### src/rtl/axi4_lite_slave_regbank.sv
// AXI4-Lite slave register bank.
// Independent write and read channels, byte-strobe writes, SLVERR on
// accesses outside the register window.
module axi4_lite_slave_regbank #(
  parameter int unsigned            ADDR_WIDTH = 32,
  parameter int unsigned            DATA_WIDTH = 32,
  parameter int unsigned            NUM_REGS   = 16,
  parameter logic [ADDR_WIDTH-1:0]  BASE_ADDR  = '0
) (
  input  logic                      aclk,
  input  logic                      aresetn,
  input  logic [ADDR_WIDTH-1:0]     awaddr,
  input  logic [2:0]                awprot,
  input  logic                      awvalid,
  output logic                      awready,
  input  logic [DATA_WIDTH-1:0]     wdata,
  input  logic [DATA_WIDTH/8-1:0]   wstrb,
  input  logic                      wvalid,
  output logic                      wready,
  output logic [1:0]                bresp,
  output logic                      bvalid,
  input  logic                      bready,
  input  logic [ADDR_WIDTH-1:0]     araddr,
  input  logic [2:0]                arprot,
  input  logic                      arvalid,
  output logic                      arready,
  output logic [DATA_WIDTH-1:0]     rdata,
  output logic [1:0]                rresp,
  output logic                      rvalid,
  input  logic                      rready
);

  localparam int unsigned           STRB_W  = DATA_WIDTH / 8;
  localparam int unsigned           LSB     = $clog2(STRB_W);
  localparam int unsigned           IDX_W   = $clog2(NUM_REGS);
  localparam logic [ADDR_WIDTH-1:0] NREGS_A = ADDR_WIDTH'(NUM_REGS);
  localparam logic [1:0]            RESP_OKAY   = 2'b00;
  localparam logic [1:0]            RESP_SLVERR = 2'b10;

  typedef enum logic [1:0] {
    W_IDLE,
    W_HAVE_ADDR,
    W_HAVE_DATA,
    W_RESP
  } wstate_t;

  typedef enum logic {
    R_IDLE,
    R_RESP
  } rstate_t;

  wstate_t wstate, wnext;
  rstate_t rstate, rnext;

  logic                    live;
  logic [DATA_WIDTH-1:0]   regs [NUM_REGS];

  logic [ADDR_WIDTH-1:0]   awaddr_q;
  logic [DATA_WIDTH-1:0]   wdata_q;
  logic [STRB_W-1:0]       wstrb_q;

  logic                    aw_hs;
  logic                    w_hs;
  logic                    ar_hs;
  logic                    commit;

  logic [ADDR_WIDTH-1:0]   w_addr_c;
  logic [DATA_WIDTH-1:0]   w_data_c;
  logic [STRB_W-1:0]       w_strb_c;
  logic [ADDR_WIDTH-1:0]   w_off;
  logic [ADDR_WIDTH-1:0]   w_word;
  logic [IDX_W-1:0]        w_idx;
  logic                    w_in_range;

  logic [ADDR_WIDTH-1:0]   r_off;
  logic [ADDR_WIDTH-1:0]   r_word;
  logic [IDX_W-1:0]        r_idx;
  logic                    r_in_range;

  logic                    unused_prot;

  assign unused_prot = ^{awprot, arprot};

  assign aw_hs = awvalid && awready;
  assign w_hs  = wvalid  && wready;
  assign ar_hs = arvalid && arready;

  // The later of the two handshakes commits; the earlier one came from the latch.
  assign commit = ((wstate == W_IDLE)      && aw_hs && w_hs) ||
                  ((wstate == W_HAVE_ADDR) && w_hs)          ||
                  ((wstate == W_HAVE_DATA) && aw_hs);

  assign w_addr_c = (wstate == W_HAVE_ADDR) ? awaddr_q : awaddr;
  assign w_data_c = (wstate == W_HAVE_DATA) ? wdata_q  : wdata;
  assign w_strb_c = (wstate == W_HAVE_DATA) ? wstrb_q  : wstrb;

  assign w_off      = w_addr_c - BASE_ADDR;
  assign w_word     = w_off >> LSB;
  assign w_idx      = w_word[IDX_W-1:0];
  assign w_in_range = (w_addr_c >= BASE_ADDR) && (w_word < NREGS_A);

  assign r_off      = araddr - BASE_ADDR;
  assign r_word     = r_off >> LSB;
  assign r_idx      = r_word[IDX_W-1:0];
  assign r_in_range = (araddr >= BASE_ADDR) && (r_word < NREGS_A);

  // Readies stay low until the first clock edge after reset release.
  always_ff @(posedge aclk or negedge aresetn) begin
    if (!aresetn) live <= 1'b0;
    else          live <= 1'b1;
  end

  // Write FSM state register.
  always_ff @(posedge aclk or negedge aresetn) begin
    if (!aresetn) wstate <= W_IDLE;
    else          wstate <= wnext;
  end

  // Write FSM next-state logic.
  always_comb begin
    wnext = wstate;
    case (wstate)
      W_IDLE: begin
        if (aw_hs && w_hs) wnext = W_RESP;
        else if (aw_hs)    wnext = W_HAVE_ADDR;
        else if (w_hs)     wnext = W_HAVE_DATA;
      end
      W_HAVE_ADDR: if (w_hs)   wnext = W_RESP;
      W_HAVE_DATA: if (aw_hs)  wnext = W_RESP;
      W_RESP:      if (bready) wnext = W_IDLE;
      default:                 wnext = W_IDLE;
    endcase
  end

  // Write channel outputs decoded from state; bvalid drops with async reset.
  always_comb begin
    awready = 1'b0;
    wready  = 1'b0;
    bvalid  = 1'b0;
    case (wstate)
      W_IDLE: begin
        awready = live;
        wready  = live;
      end
      W_HAVE_ADDR: wready  = live;
      W_HAVE_DATA: awready = live;
      W_RESP:      bvalid  = 1'b1;
      default: ;
    endcase
  end

  // Hold whichever of address or data arrives first.
  always_ff @(posedge aclk or negedge aresetn) begin
    if (!aresetn) begin
      awaddr_q <= '0;
      wdata_q  <= '0;
      wstrb_q  <= '0;
    end else begin
      if (aw_hs && (wstate == W_IDLE)) awaddr_q <= awaddr;
      if (w_hs && (wstate == W_IDLE)) begin
        wdata_q <= wdata;
        wstrb_q <= wstrb;
      end
    end
  end

  // Write response code captured at commit.
  always_ff @(posedge aclk or negedge aresetn) begin
    if (!aresetn)    bresp <= RESP_OKAY;
    else if (commit) bresp <= w_in_range ? RESP_OKAY : RESP_SLVERR;
  end

  // Register file with per-byte-lane update.
  always_ff @(posedge aclk or negedge aresetn) begin
    if (!aresetn) begin
      for (int unsigned i = 0; i < NUM_REGS; i++) regs[i] <= '0;
    end else if (commit && w_in_range) begin
      for (int unsigned k = 0; k < STRB_W; k++) begin
        if (w_strb_c[k]) regs[w_idx][8*k +: 8] <= w_data_c[8*k +: 8];
      end
    end
  end

  // Read FSM state register.
  always_ff @(posedge aclk or negedge aresetn) begin
    if (!aresetn) rstate <= R_IDLE;
    else          rstate <= rnext;
  end

  // Read FSM next-state logic.
  always_comb begin
    rnext = rstate;
    case (rstate)
      R_IDLE:  if (ar_hs)  rnext = R_RESP;
      R_RESP:  if (rready) rnext = R_IDLE;
      default:             rnext = R_IDLE;
    endcase
  end

  // Read channel outputs decoded from state.
  always_comb begin
    arready = 1'b0;
    rvalid  = 1'b0;
    case (rstate)
      R_IDLE:  arready = live;
      R_RESP:  rvalid  = 1'b1;
      default: ;
    endcase
  end

  // Read data/response sampled at AR handshake (sees pre-commit register value).
  always_ff @(posedge aclk or negedge aresetn) begin
    if (!aresetn) begin
      rdata <= '0;
      rresp <= RESP_OKAY;
    end else if (ar_hs) begin
      rdata <= r_in_range ? regs[r_idx] : '0;
      rresp <= r_in_range ? RESP_OKAY : RESP_SLVERR;
    end
  end

endmodule
### config.mk
export PLATFORM = ihp-sg13g2
export DESIGN_NAME = axi4_lite_slave_regbank
export DESIGN_NICKNAME = d
export VERILOG_FILES = /design/src/rtl/axi4_lite_slave_regbank.sv
export SDC_FILE = /design/constraint.sdc
export NUM_CORES = 1
export LEC_CHECK = 0
export BUFFER_PORTS_ARGS = -buffer_cell sg13g2_buf_1
export CAP_MARGIN = 10
export CORE_ASPECT_RATIO = 0.8
export CORE_UTILIZATION = 65
export DETAILED_ROUTE_END_ITERATION = 10
export PLACE_DENSITY = 0.88
export SLEW_MARGIN = 20
export SYNTH_ARGS = -nofsm -noshare
export SYNTH_HDL_FRONTEND = slang
export SYNTH_SLANG_ARGS = --single-unit
### constraint.sdc
create_clock -name aclk -period 4 [get_ports aclk]
set_input_delay 0.6 -clock aclk [delete_from_list [all_inputs] [get_ports aclk]]
set_output_delay 0.6 -clock aclk [all_outputs]
set_load 0.01 [all_outputs]
==> flow_summary.html, run 1 <==
<table>
<tr><th>Metric</th><th>Value</th></tr>
<tr><th colspan="2">Drt</th></tr>
<tr><td>DRC violation total after the first TritonRoute iteration</td><td>920</td></tr>
<tr><td>Mean number of vias per cell</td><td>7.816</td></tr>
<tr><td>Metal4 WL post-DR</td><td>2323 um</td></tr>
<tr><td># DRC</td><td>0</td></tr>
<tr><td>Post-detailed-routing wire length</td><td>98280 um</td></tr>
<tr><td>Post-route Metal2 wirelength</td><td>51610 um</td></tr>
<tr><td>Highest routed layer</td><td>Metal5</td></tr>
<tr><td>Number of nets with antenna violations after detailed routing</td><td>0</td></tr>
<tr><td>Total via count in the routed design</td><td>17.25k</td></tr>
<tr><td>DR pass1 iterations</td><td>5</td></tr>
<tr><td>Per-cell routed wire length</td><td>44.53 um</td></tr>
<tr><td>Wire length on Metal3</td><td>44280 um</td></tr>
<tr><th colspan="2">Yosys</th></tr>
<tr><td>Share of the yosys chip area belonging to registers</td><td>0.5635</td></tr>
<tr><td>Gate count of the mapped netlist</td><td>1926</td></tr>
<tr><td>Most frequent cells after synthesis</td><td>sg13g2_mux2_1, sg13g2_dfrbpq_1, sg13g2_mux4_1, sg13g2_buf_1, sg13g2_a22oi_1</td></tr>
<tr><td>Leading cell types by total area after synthesis</td><td>sg13g2_dfrbpq_1, sg13g2_mux2_1, sg13g2_mux4_1</td></tr>
<tr><td>Average cell area after synthesis</td><td>27.81 um2</td></tr>
<tr><td>#FFs+latches synth</td><td>616</td></tr>
<tr><td>Post-synth top area cell</td><td>sg13g2_dfrbpq_1</td></tr>
<tr><td>Synthesis Warnings</td><td>1</td></tr>
<tr><td>Cell area after synthesis</td><td>0.05356 mm2</td></tr>
<tr><td>Commonest register cell after synthesis</td><td>sg13g2_dfrbpq_1</td></tr>
<tr><td>Post-synthesis cell type count</td><td>29</td></tr>
<tr><td>Synth top area share</td><td>0.5635</td></tr>
<tr><td>Count leader, synth</td><td>sg13g2_mux2_1</td></tr>
<tr><th colspan="2">Clock tree</th></tr>
<tr><td>Clock slew at the register clock pins of the worst setup and hold paths</td><td>0.02 ns</td></tr>
<tr><td>Clock buffers created by TritonCTS</td><td>94</td></tr>
<tr><td>Maximum count of clock buffers along a single path</td><td>3</td></tr>
<tr><td>Clock Root Buffer</td><td>sg13g2_buf_16</td></tr>
<tr><td>Total of cells resized after clock tree synthesis</td><td>0</td></tr>
<tr><td>Clock tree from TritonCTS</td><td>built</td></tr>
<tr><td>Setup Fix Bufs, Post-CTS</td><td>0</td></tr>
<tr><td>Worst skew pair latency</td><td>0.32 ns</td></tr>
<tr><td>Num Clock Sinks</td><td>616</td></tr>
<tr><td>Number of buffers inserted for hold repair after clock tree synthesis</td><td>0</td></tr>
<tr><td>H-tree levels</td><td>4</td></tr>
<tr><th colspan="2">Die</th></tr>
<tr><td>TAP cells</td><td>0</td></tr>
<tr><td>Vertical die dimension</td><td>291.8 um</td></tr>
<tr><td>Total number of placement rows</td><td>67</td></tr>
<tr><td>Die width</td><td>355.9 um</td></tr>
<tr><td>Effective utilization at floorplan</td><td>0.6596</td></tr>
<tr><td>Core area</td><td>0.08121 mm2</td></tr>
<tr><td>Num ports</td><td>154</td></tr>
<tr><td>Die Footprint</td><td>0.1038 mm2</td></tr>
<tr><th colspan="2">Pwr</th></tr>
<tr><td>Comb power frac</td><td>0.099</td></tr>
<tr><td>Share of total power in the clock network</td><td>0.337</td></tr>
<tr><td>Power density of the placed cells</td><td>275.0 mW/mm2</td></tr>
<tr><td>Internal</td><td>12.96 mW</td></tr>
<tr><td>Power share of the sequential group</td><td>0.564</td></tr>
<tr><td>Net switching fraction of the power</td><td>0.1819</td></tr>
<tr><td>Total power of the final layout</td><td>15.84 mW</td></tr>
<tr><td>Switching Power</td><td>2.882 mW</td></tr>
<tr><td>Max rail drop VDD</td><td>4.476 mV</td></tr>
<tr><td>Leakage power summed over all cells</td><td>1956 nW</td></tr>
<tr><th colspan="2">Timing</th></tr>
<tr><td>Relative slew margins</td><td>0.6285</td></tr>
<tr><td>Unrepaired setup endpoints after global routing</td><td>no</td></tr>
<tr><td>Skew final</td><td>0.005652 ns</td></tr>
<tr><td>Setup violations, final</td><td>0</td></tr>
<tr><td>Maximum clock rate</td><td>0.3706 GHz</td></tr>
<tr><td>Min cycle time layout</td><td>2.698 ns</td></tr>
<tr><td>Slew at the pin closest to its max-slew limit</td><td>0.9314 ns</td></tr>
<tr><td>Number of endpoints with negative hold slack in the final report</td><td>0</td></tr>
<tr><td>Pins over their fanout limit</td><td>1</td></tr>
<tr><td>Final number of max-transition violations</td><td>0</td></tr>
<tr><td>Period utilisation layout</td><td>0.6746</td></tr>
<tr><td>Sum of negative setup slack</td><td>0 ns</td></tr>
<tr><th colspan="2">Critical path</th></tr>
<tr><td>Element type at the critical path start</td><td>primary input</td></tr>
<tr><td>Largest fanout of any net on the critical path</td><td>8</td></tr>
<tr><td>Category of the most critical setup path</td><td>in -&gt; reg</td></tr>
<tr><td>Critical Path RT</td><td>4.20 ns</td></tr>
<tr><td>Worst r2r path cells</td><td>8</td></tr>
<tr><td>Critical Path End Type</td><td>register</td></tr>
<tr><td>Arrival time of data at the critical path endpoint</td><td>2.90 ns</td></tr>
<tr><th colspan="2">GRT</th></tr>
<tr><td>All-Layer GR Usage</td><td>0.1217</td></tr>
<tr><td>Wire length of the first global-routing pass</td><td>148300 um</td></tr>
<tr><td>Pin count of the biggest net entering global routing</td><td>17</td></tr>
<tr><td>Via count of the first global-routing pass</td><td>18.71k</td></tr>
<tr><td>Congestion Overflow GR</td><td>0</td></tr>
<tr><td>Initial antenna violation count</td><td>0</td></tr>
<tr><th colspan="2">Finish</th></tr>
<tr><td>Area growth from synthesis to layout</td><td>7.558%</td></tr>
<tr><td>Share of post-route cells with drive strength above 1</td><td>0.08428</td></tr>
<tr><td>Final net count</td><td>2319</td></tr>
<tr><td>Number of antenna diodes</td><td>0</td></tr>
<tr><th colspan="2">Hold path</th></tr>
<tr><td>Class of the tightest hold or removal check</td><td>reg -&gt; reg</td></tr>
<tr><td>Cells on Worst Hold Path</td><td>1</td></tr>
<tr><th colspan="2">Status</th></tr>
<tr><td>Violated checks</td><td>fanout limit</td></tr>
<tr><td>Result of the run</td><td>finished, violations left</td></tr>
<tr><th colspan="2">Placed design</th></tr>
<tr><td>Final HPWL DP</td><td>68900 um</td></tr>
<tr><td>Quantity of I/O buffers inserted on ports</td><td>141</td></tr>
<tr><td>Routability cong.</td><td>0.5243</td></tr>
<tr><th colspan="2">Flow run</th></tr>
<tr><td>Number of violations of the max-capacitance limit</td><td>0</td></tr>
</table>
## per-stage QoR
| step | area (um2) | std cells | setup WS [ns] | hold slack, ns | utilization |
|---|---|---|---|---|---|
| 6_report | 57610 | 2207 | 1.302 | 0.3140 | 0.7094 |
| 5_1_grt | 57610 | 2207 | 1.125 | 0.3198 | 0.7094 |
| 4_1_cts | 57610 | 2207 | 1.366 | 0.3165 | 0.7094 |
| 3_5_place_dp | 53210 | 2110 | 0.9852 | 0.2987 | 0.6552 |
| 3_3_place_gp | 53210 | 2110 | 1.098 | 0.2816 | 0.6552 |
| 2_1_floorplan | 53570 | 1927 | 2.156 | 0.2927 | - |
## worst max-delay path, stage by stage
cell and delay [ns]:
sg13g2_buf_1 0.06, sg13g2_nor4_1 0.17, sg13g2_and3_1 0.17, sg13g2_a22oi_1 0.27
sg13g2_buf_1 0.24, sg13g2_buf_1 0.22, sg13g2_buf_1 0.23, sg13g2_nor4_2 0.64
sg13g2_mux2_1 0.29
## flip-flops by register name, summed over array words and instances (netlist names)
| name | count |
|---|---|
| rdata | 32 |
| wdata_q | 32 |
| live | 1 |
| rresp | 1 |
| awaddr_q | 30 |
| wstate | 2 |
| rstate | 1 |
| wstrb_q | 4 |
| regs | 512 |
| bresp | 1 |
## cells in the final DEF (no fill, tap or decap), drive strengths merged, types with 2 or more instances in the layout
cell type | synthesis | routed
nand2b | 2 | 2
inv | 35 | 35
o21ai | 4 | 4
nand2 | 55 | 55
and2 | 7 | 7
buf | 241 | 521
nor4 | 82 | 82
nand4 | 3 | 3
nor2 | 8 | 8
dfrbpq | 616 | 616
mux2 | 623 | 623
a21oi | 5 | 5
mux4 | 128 | 128
a22oi | 97 | 97
tielo | 1 | 2
nor2b | 14 | 14
or4 | 2 | 2
## final cells by class
cell class                 count  area [um2]
inverter                      35       190.5
tie                            3       21.77
fill                        2922       23600
clock buffer                  97        4400
timing repair buffer         424        3095
sequential                   616       30180
multi-input combinational   1032       19720
## path summary, 6_finish.rpt
path,from,to,slack [ns]
max,awaddr[12],regs[230],1.30
min,awaddr_q[15],awaddr_q[15],0.31
max reg2reg,wstate[1],regs[230],1.34
min reg2reg,awaddr_q[15],awaddr_q[15],0.31
max in group asynchronous,aresetn,regs[208],2.09
min in group asynchronous,aresetn,regs[307],0.80
## kinds of logic after synthesis
logic type             after synthesis  synth area share
buffers and inverters              276           0.06806
AO/OA/AOI/OAI                      106           0.02117
AND/OR/NAND/NOR                    175           0.04489
flip-flops                         616            0.5635
other                                2         0.0002710
multiplexers                       751            0.3022
## power by group through the flow
stage / sequential, mW / clock [mW] / combinational [mW]
finish: 8.94 / 5.34 / 1.57
floorplan: 8.95 / 0 / 1.28
global placement: 8.99 / 0 / 1.47
global route: 8.96 / 5.54 / 1.69
CTS: 8.94 / 5.32 / 1.55
detailed placement: 9.00 / 0 / 1.53
## routing by layer
metal,global-route usage,vias to the layer above
Metal1,-,8288
Metal2,0.2971,8599
Metal3,0.1969,353
Metal4,0.002578,10
Metal5,0,-
Note: power is estimated with default switching activity, not from simulation.
==> run 2, diff against run 1 <==
- CORE_UTILIZATION: 65 -> 60
- PLACE_DENSITY: 0.88 -> 0.82
- clock period: 4 -> 2.78 ns (I/O delays scaled with it)
==> run 2 against run 1 <==
  * The flow still finishes with violations (fanout limit)
  * Sequential share of layout area is 0.65 points lower
  * Power grew 43%
  * Die area is 7.4% higher
  * Global-route usage fell by 0.93 points
  * Sequential power is 44% higher
  * Via count fell by 0.69%
  * Highest routed layer unchanged
==> flow_summary.html, run 2 (synthesis results as in run 1) <==
<table>
<tr><th>Metric</th><th>Value</th></tr>
<tr><th colspan="2">Critical path</th></tr>
<tr><td>Worst-path cell chain</td><td>nand2b_2, nor4_1, a22oi_1, buf_4, buf_2, nor4_2, buf_1, mux2_1</td></tr>
<tr><td>Element type at the critical path start</td><td>register</td></tr>
<tr><td>Critical path buffers and inverters</td><td>3</td></tr>
<tr><td>Category of the most critical setup path</td><td>reg -&gt; reg</td></tr>
<tr><td>Critical Path RT</td><td>2.98 ns</td></tr>
<tr><td>Worst r2r path cells</td><td>8</td></tr>
<tr><td>Arrival time of data at the critical path endpoint</td><td>2.45 ns</td></tr>
<tr><td>Depth of the critical timing path with buffers and inverters included</td><td>8</td></tr>
<tr><td>Largest fanout of any net on the critical path</td><td>8</td></tr>
<tr><td>Family of cells with the greatest summed delay on the critical path</td><td>buffers and inverters</td></tr>
<tr><td>Crit-path slowest cell</td><td>sg13g2_a22oi_1</td></tr>
<tr><td>Crit path launch</td><td>wstate[1]</td></tr>
<tr><td>Flop-to-flop setup slack</td><td>0.52 ns</td></tr>
<tr><td>Critical path destination</td><td>regs[44]</td></tr>
<tr><td>FF-to-FF End</td><td>regs[44]</td></tr>
<tr><td>Critical Path End Type</td><td>register</td></tr>
<tr><td>Startpoint of the worst register-to-register path</td><td>wstate[1]</td></tr>
<tr><td>Max incr delay on CP</td><td>0.38 ns</td></tr>
<tr><th colspan="2">Status</th></tr>
<tr><td>Result of the run</td><td>finished, violations left</td></tr>
<tr><td>Violated checks</td><td>fanout limit</td></tr>
<tr><th colspan="2">Clock tree</th></tr>
<tr><td>Clock Root Buffer</td><td>sg13g2_buf_16</td></tr>
<tr><td>Clock slew at the register clock pins of the worst setup and hold paths</td><td>0.03 ns</td></tr>
<tr><td>Clock tree from TritonCTS</td><td>built</td></tr>
<tr><td>Setup Fix Bufs, Post-CTS</td><td>0</td></tr>
<tr><td>Num Clock Sinks</td><td>616</td></tr>
<tr><td>Number of buffers inserted for hold repair after clock tree synthesis</td><td>0</td></tr>
<tr><td>Clock buffers created by TritonCTS</td><td>94</td></tr>
<tr><td>Worst skew pair latency</td><td>0.33 ns</td></tr>
<tr><td>H-tree levels</td><td>4</td></tr>
<tr><td>Maximum count of clock buffers along a single path</td><td>3</td></tr>
<tr><td>Total of cells resized after clock tree synthesis</td><td>0</td></tr>
<tr><th colspan="2">Timing</th></tr>
<tr><td>Final number of max-transition violations</td><td>0</td></tr>
<tr><td>Worst Slack Setup Final</td><td>0.5246 ns</td></tr>
<tr><td>Relative slew margins</td><td>0.7467</td></tr>
<tr><td>Number of endpoints with negative hold slack in the final report</td><td>0</td></tr>
<tr><td>Slew at the pin closest to its max-slew limit</td><td>0.6351 ns</td></tr>
<tr><td>Pins over their fanout limit</td><td>1</td></tr>
<tr><td>Sum of negative setup slack</td><td>0 ns</td></tr>
<tr><td>Min cycle time layout</td><td>2.255 ns</td></tr>
<tr><td>Setup violations, final</td><td>0</td></tr>
<tr><td>Maximum clock rate</td><td>0.4434 GHz</td></tr>
<tr><td>Skew final</td><td>0.007713 ns</td></tr>
<tr><td>Unrepaired setup endpoints after global routing</td><td>no</td></tr>
<tr><td>Period utilisation layout</td><td>0.8113</td></tr>
<tr><th colspan="2">Finish</th></tr>
<tr><td>Largest register by flop count</td><td>regs</td></tr>
<tr><td>Post-route insts no fill</td><td>2287</td></tr>
<tr><td>Final net count</td><td>2399</td></tr>
<tr><td>Registers with the most flip-flops</td><td>regs x512, rdata x32, wdata_q x32</td></tr>
<tr><td>Share of post-route cells with drive strength above 1</td><td>0.09620</td></tr>
<tr><td>Most common cell after layout, fill and taps aside</td><td>sg13g2_mux2_1</td></tr>
<tr><td>Multi-input gate area</td><td>0.01972 mm2</td></tr>
<tr><td>Number of antenna diodes</td><td>0</td></tr>
<tr><td>Register Area</td><td>0.03018 mm2</td></tr>
<tr><td>Largest register FFs</td><td>512</td></tr>
<tr><td>Most used cells in the layout excluding fill and tap cells</td><td>sg13g2_mux2_1, sg13g2_dfrbpq_1, sg13g2_buf_1</td></tr>
<tr><td>Area growth from synthesis to layout</td><td>8.916%</td></tr>
<tr><td>Filler Cell Count</td><td>3586</td></tr>
<tr><th colspan="2">Die</th></tr>
<tr><td>Total number of placement rows</td><td>70</td></tr>
<tr><td>Core area</td><td>0.08827 mm2</td></tr>
<tr><td>TAP cells</td><td>0</td></tr>
<tr><td>Num ports</td><td>154</td></tr>
<tr><td>Die width</td><td>369.0 um</td></tr>
<tr><td>Vertical die dimension</td><td>302.2 um</td></tr>
<tr><td>Die Footprint</td><td>0.1115 mm2</td></tr>
<tr><td>Effective utilization at floorplan</td><td>0.6068</td></tr>
<tr><th colspan="2">Flow run</th></tr>
<tr><td>Number of violations of the max-capacitance limit</td><td>0</td></tr>
<tr><th colspan="2">Pwr</th></tr>
<tr><td>Max rail drop VDD</td><td>3.509 mV</td></tr>
<tr><td>Total power of the final layout</td><td>22.73 mW</td></tr>
<tr><td>Leakage power summed over all cells</td><td>2335 nW</td></tr>
<tr><td>Power density of the placed cells</td><td>389.7 mW/mm2</td></tr>
<tr><th colspan="2">Drt</th></tr>
<tr><td>Total via count in the routed design</td><td>17.13k</td></tr>
<tr><td># DRC</td><td>0</td></tr>
<tr><td>DRC violation total after the first TritonRoute iteration</td><td>1062</td></tr>
<tr><td>Mean number of vias per cell</td><td>7.491</td></tr>
<tr><td>Per-cell routed wire length</td><td>42.59 um</td></tr>
<tr><td>Post-detailed-routing wire length</td><td>97400 um</td></tr>
<tr><td>Number of nets with antenna violations after detailed routing</td><td>0</td></tr>
<tr><td>DR pass1 iterations</td><td>4</td></tr>
<tr><th colspan="2">GRT</th></tr>
<tr><td>All-Layer GR Usage</td><td>0.1125</td></tr>
<tr><td>Most used routing layer in global routing</td><td>Metal2</td></tr>
<tr><td>Wire length of the first global-routing pass</td><td>146700 um</td></tr>
<tr><td>Initial antenna violation count</td><td>0</td></tr>
<tr><td>Congestion Overflow GR</td><td>0</td></tr>
<tr><td>Metal2 usage</td><td>0.2836</td></tr>
<tr><td>Via count of the first global-routing pass</td><td>18.63k</td></tr>
<tr><td>Metal4 Resource Use GR</td><td>0.003512</td></tr>
<tr><td>Pin count of the biggest net entering global routing</td><td>17</td></tr>
<tr><td>GR Metal3 Demand/Resource</td><td>0.1748</td></tr>
<tr><th colspan="2">Placed design</th></tr>
<tr><td>Routability cong.</td><td>0.5075</td></tr>
<tr><td>Placement Setup Slack</td><td>0.3574 ns</td></tr>
<tr><td>DP Cell Count</td><td>2190</td></tr>
<tr><td>Quantity of I/O buffers inserted on ports</td><td>141</td></tr>
<tr><td>Final HPWL DP</td><td>70330 um</td></tr>
<tr><th colspan="2">Hold path</th></tr>
<tr><td>Class of the tightest hold or removal check</td><td>in -&gt; reg</td></tr>
</table>
==> run 2: cell count changes in the layout (fill, tap and decap cells not counted), sizes merged <==
cell and change:
buf +80
==> run 2: final cells by class <==
class,instances,share of cell area
tie cells,3,0.0003732
multi-input cells,1032,0.3381
repair buffers,504,0.06553
clock buffers,97,0.07542
inverters,35,0.003266
flip-flops and latches,616,0.5173
==> run 2: power by group <==
part / internal, mW / switching [mW] / total, mW
Clock: 5.06 / 2.57 / 7.64
Sequential: 12.7 / 0.183 / 12.9
Combinational: 0.924 / 1.32 / 2.24
==> run 2: metrics by stage <==
stage,cell area [um2],hold WS [ns],util
floorplan,53570,0.2927,-
global placement,53940,0.2828,0.6110
detailed placement,53940,0.2826,0.6110
CTS,58340,0.1908,0.6609
global route,58340,0.2004,0.6609
finish,58340,0.2316,0.6609
==> run 2: routing by layer <==
metal / vias up / wire, um / share of wire
Metal5: - / 11 / 0.00011
Metal1: 8440 / - / -
Metal3: 328 / 42320 / 0.43
Metal2: 8361 / 52760 / 0.54
Metal4: 2 / 2308 / 0.024
==> run 2: how the worst min path moves through the flow <==
stage | from | end | slack [ns] | cells after the start
after global placement | rresp[1] | rresp[1] | 0.28 | 2
after CTS | rready | rstate | 0.19 | 2
after global routing | rready | rstate | 0.20 | 2
after floorplan | rresp[1] | rresp[1] | 0.29 | 2
final | rready | rstate | 0.23 | 2
after detailed placement | rresp[1] | rresp[1] | 0.28 | 2
==> run 2: worst reg2reg max path: stages (launching register included) <==
cell             delay [ns]
sg13g2_dfrbpq_1        0.22
sg13g2_nand2b_2        0.23
sg13g2_nor4_1          0.17
sg13g2_a22oi_1         0.38
sg13g2_buf_4           0.20
sg13g2_buf_2           0.15
sg13g2_nor4_2          0.15
sg13g2_buf_1           0.36
sg13g2_mux2_1          0.27
